## src/rtl/data_normal_pkg.sv

```systemverilog
// Shared types and width helpers for the data normalisation pipeline.
package data_normal_pkg;

  typedef enum logic [1:0] {
    MODE_THRESH = 2'd0,
    MODE_SCALE  = 2'd1,
    MODE_BYPASS = 2'd2
  } mode_e;

  localparam int SAT_CNT_W = 16;

  function automatic int prod_width(input int din_w, input int fac_w);
    return din_w + fac_w;
  endfunction

  // Right shift that maps the full product back onto the output width.
  function automatic int rnd_shift(input int din_w, input int fac_w,
                                   input int dout_w, input int shift);
    return din_w + fac_w - dout_w - shift;
  endfunction

endpackage

```

## src/rtl/data_normal_pipe_lane.sv

```systemverilog
// One channel: S1 product/threshold register, then combinational round and saturate.
module norm_lane
  import data_normal_pkg::*;
#(
  parameter int DIN_WIDTH    = 11,
  parameter int FACTOR_WIDTH = 11,
  parameter int DOUT_WIDTH   = 11,
  parameter int SHIFT        = 0
) (
  input  logic                    clk,
  input  logic                    rst,
  input  logic                    ld_i,
  input  logic [DIN_WIDTH-1:0]    d_i,
  input  logic [FACTOR_WIDTH-1:0] f_i,
  input  logic [1:0]              mode_i,
  output logic [DOUT_WIDTH-1:0]   res_o,
  output logic                    sat_o
);

  localparam int N = prod_width(DIN_WIDTH, FACTOR_WIDTH);
  localparam int R = rnd_shift(DIN_WIDTH, FACTOR_WIDTH, DOUT_WIDTH, SHIFT);
  localparam logic [N:0] OUT_MAX = (N+1)'({DOUT_WIDTH{1'b1}});
  localparam logic [N:0] RND = (R > 0) ? (N+1)'(1) << (R > 0 ? R - 1 : 0) : '0;

  logic [N-1:0]         d_ext, f_ext;
  logic [N-1:0]         p_q;
  logic [DIN_WIDTH-1:0] d_q;
  logic                 below_q;
  logic [N:0]           sum, scaled, val;

  assign d_ext = N'(d_i);
  assign f_ext = N'(f_i);

  always_ff @(posedge clk or posedge rst) begin
    if (rst) begin
      p_q     <= '0;
      d_q     <= '0;
      below_q <= 1'b0;
    end else if (ld_i) begin
      p_q     <= d_ext * f_ext;
      d_q     <= d_i;
      below_q <= d_ext < f_ext;
    end
  end

  assign sum    = {1'b0, p_q} + RND;
  assign scaled = sum >> R;

  always_comb begin
    res_o = '0;
    sat_o = 1'b0;
    val   = scaled;
    if (mode_i == MODE_BYPASS) val = (N+1)'(d_q);
    // Anything other than scale/bypass behaves as threshold mode.
    if (mode_i != MODE_SCALE && mode_i != MODE_BYPASS && below_q) begin
      res_o = '0;
      sat_o = 1'b0;
    end else if (val > OUT_MAX) begin
      res_o = '1;
      sat_o = 1'b1;
    end else begin
      res_o = val[DOUT_WIDTH-1:0];
    end
  end

endmodule

```

## src/rtl/data_normal_pipe.sv

```systemverilog
// Two-stage valid/ready normalisation pipe: per-channel multiply, then round/saturate.
module data_normal_pipe
  import data_normal_pkg::*;
#(
  parameter int NUM_CH       = 4,
  parameter int DIN_WIDTH    = 11,
  parameter int FACTOR_WIDTH = 11,
  parameter int DOUT_WIDTH   = 11,
  parameter int SHIFT        = 0,
  parameter int FACTOR_RST   = 2**(FACTOR_WIDTH-1)
) (
  input  logic                                        clk,
  input  logic                                        rst,
  input  logic                                        in_valid,
  output logic                                        in_ready,
  input  logic [NUM_CH*DIN_WIDTH-1:0]                 in_data,
  input  logic                                        in_last,
  input  logic [1:0]                                  mode,
  input  logic                                        factor_wr,
  input  logic [((NUM_CH>1)?$clog2(NUM_CH):1)-1:0]    factor_ch,
  input  logic [FACTOR_WIDTH-1:0]                     factor_data,
  output logic                                        out_valid,
  input  logic                                        out_ready,
  output logic [NUM_CH*DOUT_WIDTH-1:0]                out_data,
  output logic                                        out_last,
  output logic [SAT_CNT_W-1:0]                        sat_count
);

  localparam int CH_W = (NUM_CH > 1) ? $clog2(NUM_CH) : 1;
  localparam logic [FACTOR_WIDTH-1:0] F_RST = FACTOR_WIDTH'(FACTOR_RST);

  logic [FACTOR_WIDTH-1:0]          fac_q [NUM_CH];
  logic                             v1_q, v1_d, v2_q, v2_d;
  logic                             ld1, ld2;
  logic [1:0]                       mode_q;
  logic                             last1_q;
  logic [NUM_CH*DOUT_WIDTH-1:0]     res;
  logic [NUM_CH-1:0]                sat_vec;
  logic [NUM_CH*DOUT_WIDTH-1:0]     out_data_q;
  logic                             out_last_q;
  logic [SAT_CNT_W-1:0]             sat_cnt_q, sat_cnt_d;
  logic [SAT_CNT_W:0]               sat_sum;

  assign in_ready = !v1_q || !v2_q || out_ready;
  assign ld1      = in_valid && in_ready;
  assign ld2      = v1_q && (!v2_q || out_ready);

  // Out-of-range channel indices simply match no entry.
  always_ff @(posedge clk or posedge rst) begin
    if (rst) begin
      for (int c = 0; c < NUM_CH; c++) fac_q[c] <= F_RST;
    end else if (factor_wr) begin
      for (int c = 0; c < NUM_CH; c++)
        if (factor_ch == CH_W'(c)) fac_q[c] <= factor_data;
    end
  end

  for (genvar c = 0; c < NUM_CH; c++) begin : g_lane
    norm_lane #(
      .DIN_WIDTH    (DIN_WIDTH),
      .FACTOR_WIDTH (FACTOR_WIDTH),
      .DOUT_WIDTH   (DOUT_WIDTH),
      .SHIFT        (SHIFT)
    ) u_lane (
      .clk    (clk),
      .rst    (rst),
      .ld_i   (ld1),
      .d_i    (in_data[c*DIN_WIDTH +: DIN_WIDTH]),
      .f_i    (fac_q[c]),
      .mode_i (mode_q),
      .res_o  (res[c*DOUT_WIDTH +: DOUT_WIDTH]),
      .sat_o  (sat_vec[c])
    );
  end

  always_comb begin
    v1_d = v1_q;
    if (ld1)      v1_d = 1'b1;
    else if (ld2) v1_d = 1'b0;

    v2_d = v2_q;
    if (ld2)            v2_d = 1'b1;
    else if (out_ready) v2_d = 1'b0;

    sat_sum = {1'b0, sat_cnt_q};
    for (int c = 0; c < NUM_CH; c++) sat_sum = sat_sum + (SAT_CNT_W+1)'(sat_vec[c]);

    sat_cnt_d = sat_cnt_q;
    if (ld2) sat_cnt_d = (sat_sum > (SAT_CNT_W+1)'({SAT_CNT_W{1'b1}})) ? '1 : sat_sum[SAT_CNT_W-1:0];
  end

  always_ff @(posedge clk or posedge rst) begin
    if (rst) begin
      v1_q       <= 1'b0;
      v2_q       <= 1'b0;
      mode_q     <= '0;
      last1_q    <= 1'b0;
      out_data_q <= '0;
      out_last_q <= 1'b0;
      sat_cnt_q  <= '0;
    end else begin
      v1_q      <= v1_d;
      v2_q      <= v2_d;
      sat_cnt_q <= sat_cnt_d;
      if (ld1) begin
        mode_q  <= mode;
        last1_q <= in_last;
      end
      if (ld2) begin
        out_data_q <= res;
        out_last_q <= last1_q;
      end
    end
  end

  assign out_valid = v2_q;
  assign out_data  = out_data_q;
  assign out_last  = out_last_q;
  assign sat_count = sat_cnt_q;

endmodule

```

## config.mk

```make
export PLATFORM = ihp-sg13g2
export DESIGN_NAME = data_normal_pipe
export DESIGN_NICKNAME = d
export VERILOG_FILES = /design/src/rtl/data_normal_pkg.sv /design/src/rtl/data_normal_pipe_lane.sv /design/src/rtl/data_normal_pipe.sv
export SDC_FILE = /design/constraint.sdc
export NUM_CORES = 2
export LEC_CHECK = 0
export ABC_AREA = 1
export BUFFER_PORTS_ARGS = -buffer_cell sg13g2_buf_2
export CORE_UTILIZATION = 60
export CTS_BUF_LIST = sg13g2_buf_8
export DETAILED_ROUTE_END_ITERATION = 8
export PLACE_DENSITY = 0.78
export SYNTH_ARGS = -nofsm -noshare
export SYNTH_HDL_FRONTEND = slang
export SYNTH_SLANG_ARGS = --single-unit
export TNS_END_PERCENT = 20
```

## constraint.sdc

```tcl
create_clock -name clk -period 6.6 [get_ports clk]
set_input_delay 0.33 -clock clk [delete_from_list [all_inputs] [get_ports clk]]
set_output_delay 0.33 -clock clk [all_outputs]
set_load 0.02 [all_outputs]
```

==> results_dict.tcl <==
set metrics [dict create \
    remaining_drc_errors 0 \
    cp-start-kind "flip-flop" \
    outcome "finished clean" \
    grt_overflow_total 0 \
    vias_per_cell 5.70 \
    synth-main-ff-cell "dfrbpq_1" \
    rows 76 \
    final_antenna_net_count 0 \
    yosysUniqueCellTypes 35 \
    min_path_type "in -> reg" \
    cts_root_buf "buf_8" \
    syn_inst 4547 \
    powerDensity_nw_per_um2 186 \
    end_kind "flip-flop" \
    yosys.area.top_type_share 0.198 \
    diodes 0 \
    finalClockSkew_ns 0.0147 \
    port_buffers 127 \
    numCtsBuffers 32 \
    cts_tree "done" \
    core_um2 83600 \
    nNetsFinal 4730 \
    worst_pin_slew_ns 0.587 \
    tns_ns 0 \
    synth_nets 4612 \
    fmax_mhz 306 \
    worst_path_largest_cell_delay_ns 0.20 \
    yosys.area.top_type "dfrbpq_1" \
    placed_area_um2 50400 \
    ys_top_cells_by_count "nand2_1 (1034), inv_1 (542), xnor2_1 (420), nor2_1 (365), xor2_1 (310)" \
    wl_um 95100 \
    synth_area_leaders "dfrbpq_1 (20%), nand2_1 (15%), xnor2_1 (12%)" \
    cp.required_ns 6.75 \
    routabilityCongestion 0.486 \
    drv_cap 0 \
    syn_to_final_growth_pct 0.527 \
    stdcell_area_um2 51200 \
    clkTransAtPathRegs_ns 0.03 \
    drv_fanout 0 \
    drive_gt1_frac 0.0724 \
    dieArea_um2 107000 \
    fp.dieH_um 326 \
    clock_sinks 206 \
    finalSetupViolCount 0 \
    wl_per_cell_um 20.4 \
    syn_area_um2 51000 \
    post-synth-top-count-cell "nand2_1" \
    grt_pass1_wl_um 152000 \
    first_pass_iters 5 \
    yosys_warnings 1 \
    whs_ns 0.271 \
    vias 26600 \
    crit_path_max_fanout 8 \
    fin_crit_ns 3.27 \
    antenna_found_initial 0 \
    critical_path_class "reg -> reg" \
    dp_hpwl_um 80800 \
    track_usage 0.114 \
    clock_latency_ns 0.28 \
    post-route-period-util 0.496 \
    synth_seq_cells 206 \
    cts_resized 0 \
    p_leak_nw 2200 \
    rsz0062_at_grt "no" \
    die_w_um 326 \
    seq_area_frac_synth 0.198 \
    grt_pass1_vias 25700 \
    cts_setup_buffers 0 \
    critPathSlowestCell "dfrbpq_1" \
    io_pins 128 \
    slew_headroom 0.766 \
    peakVddDrop_mv 11.1 \
    cts_buffer_depth 3 \
    cts_max_level 2 \
    hold_buffers 0 \
    tap_cells 0 \
    finalHoldViolCount 0 \
    crit_arrival_ns 3.42 \
    avgSynthCellArea_um2 11.2 \
    drtIter0Drc 1276 \
    start_util 0.610 \
    grt_max_degree 9 \
    drv_slew 0 \
]
-- per-layer routing --
metal	part of all wire	wire length (um)	vias to the layer above	GRT usage
Metal5	0.00016	15	-	0
Metal4	0.041	3920	4	0.00259
Metal3	0.45	42500	588	0.189
Metal2	0.51	48700	11500	0.272
Metal1	-	-	14500	-
-- cells by family (layout without fill, tap and decap cells) --
kind of cell	Yosys count	count (layout)	share of synthesized area
flops	206	206	0.198
mux	4	4	0.00142
simple gates	2094	2094	0.331
buf+inv	800	921	0.122
compound gates	713	713	0.139
xor+xnor	730	730	0.208
-- placed cells by master (no fill, tap or decap), types with 95 or more instances in the layout --
cell,count
a21oi_1,238
nor2_1,365
xor2_1,310
nor2b_1,105
buf_2,127
nand2_1,1034
nand3_1,184
nand2b_1,107
a22oi_1,110
xnor2_1,420
inv_1,544
o21ai_1,256
buf_1,196
a21o_1,95
dfrbpq_1,206
nand2_2,103
-- final timing paths --
check,startpoint,to,slack [ns],cells after the start
worst max-delay path,g_lane[2].u_lane.p_q[11],sat_count[2],3.33,28
worst min-delay path,in_last,last1_q,0.27,2
worst max register to register,g_lane[2].u_lane.p_q[11],sat_count[2],3.33,28
worst min register to register,fac_q[5],fac_q[5],0.29,2
max in group asynchronous,rst,out_data[1],4.44,9
min in group asynchronous,rst,fac_q[2],0.41,2
-- power by group --
part	total, mW	internal, mW	switching (mW)
Sequential	2.41	2.20	0.205
Clock	0.692	0.373	0.317
Combinational	6.43	2.75	3.69
Total	9.53	5.32	4.21
-- per-stage QoR --
step                      power, mW  setup WS [ns]  cells  utilization
final                          9.53           3.33   4668        0.613
after floorplan                7.87           2.57   4547            -
after global routing           10.4           3.00   4668        0.613
after CTS                      9.52           3.35   4668        0.613
after detailed placement       8.82           3.20   4631        0.603
after global placement         8.68           3.28   4631        0.603
-- registers in the layout, indices dropped and copies added, names as in the netlist --
name	count
last1_q	1
out_data	44
out_valid	1
g_lane.u_lane.d_q	44
g_lane.u_lane.p_q	48
mode_q	2
g_lane.u_lane.below_q	4
sat_count	16
fac_q	44
out_last	1
v1_q	1
-- critical path: cells and delay by family (launching register included) --
family                    cells  cell delay [ns]
AOI/OAI and AO/OA             2             0.22
xor gates and xnor gates      1             0.16
buffers and inverters         3             0.32
DFF                           1             0.20
and+or+nand+nor              22             2.22
-- final cells by class --
type,instances,area [um2]
Clock buffer,33,778
Clock inverter,4,36.3
Fill cell,4904,32300
Inverter,561,3100
Multi-Input combinational cell,3541,34600
Sequential cell,206,10100
Timing Repair Buffer,323,2570
Power figures use the tool's default switching activity.
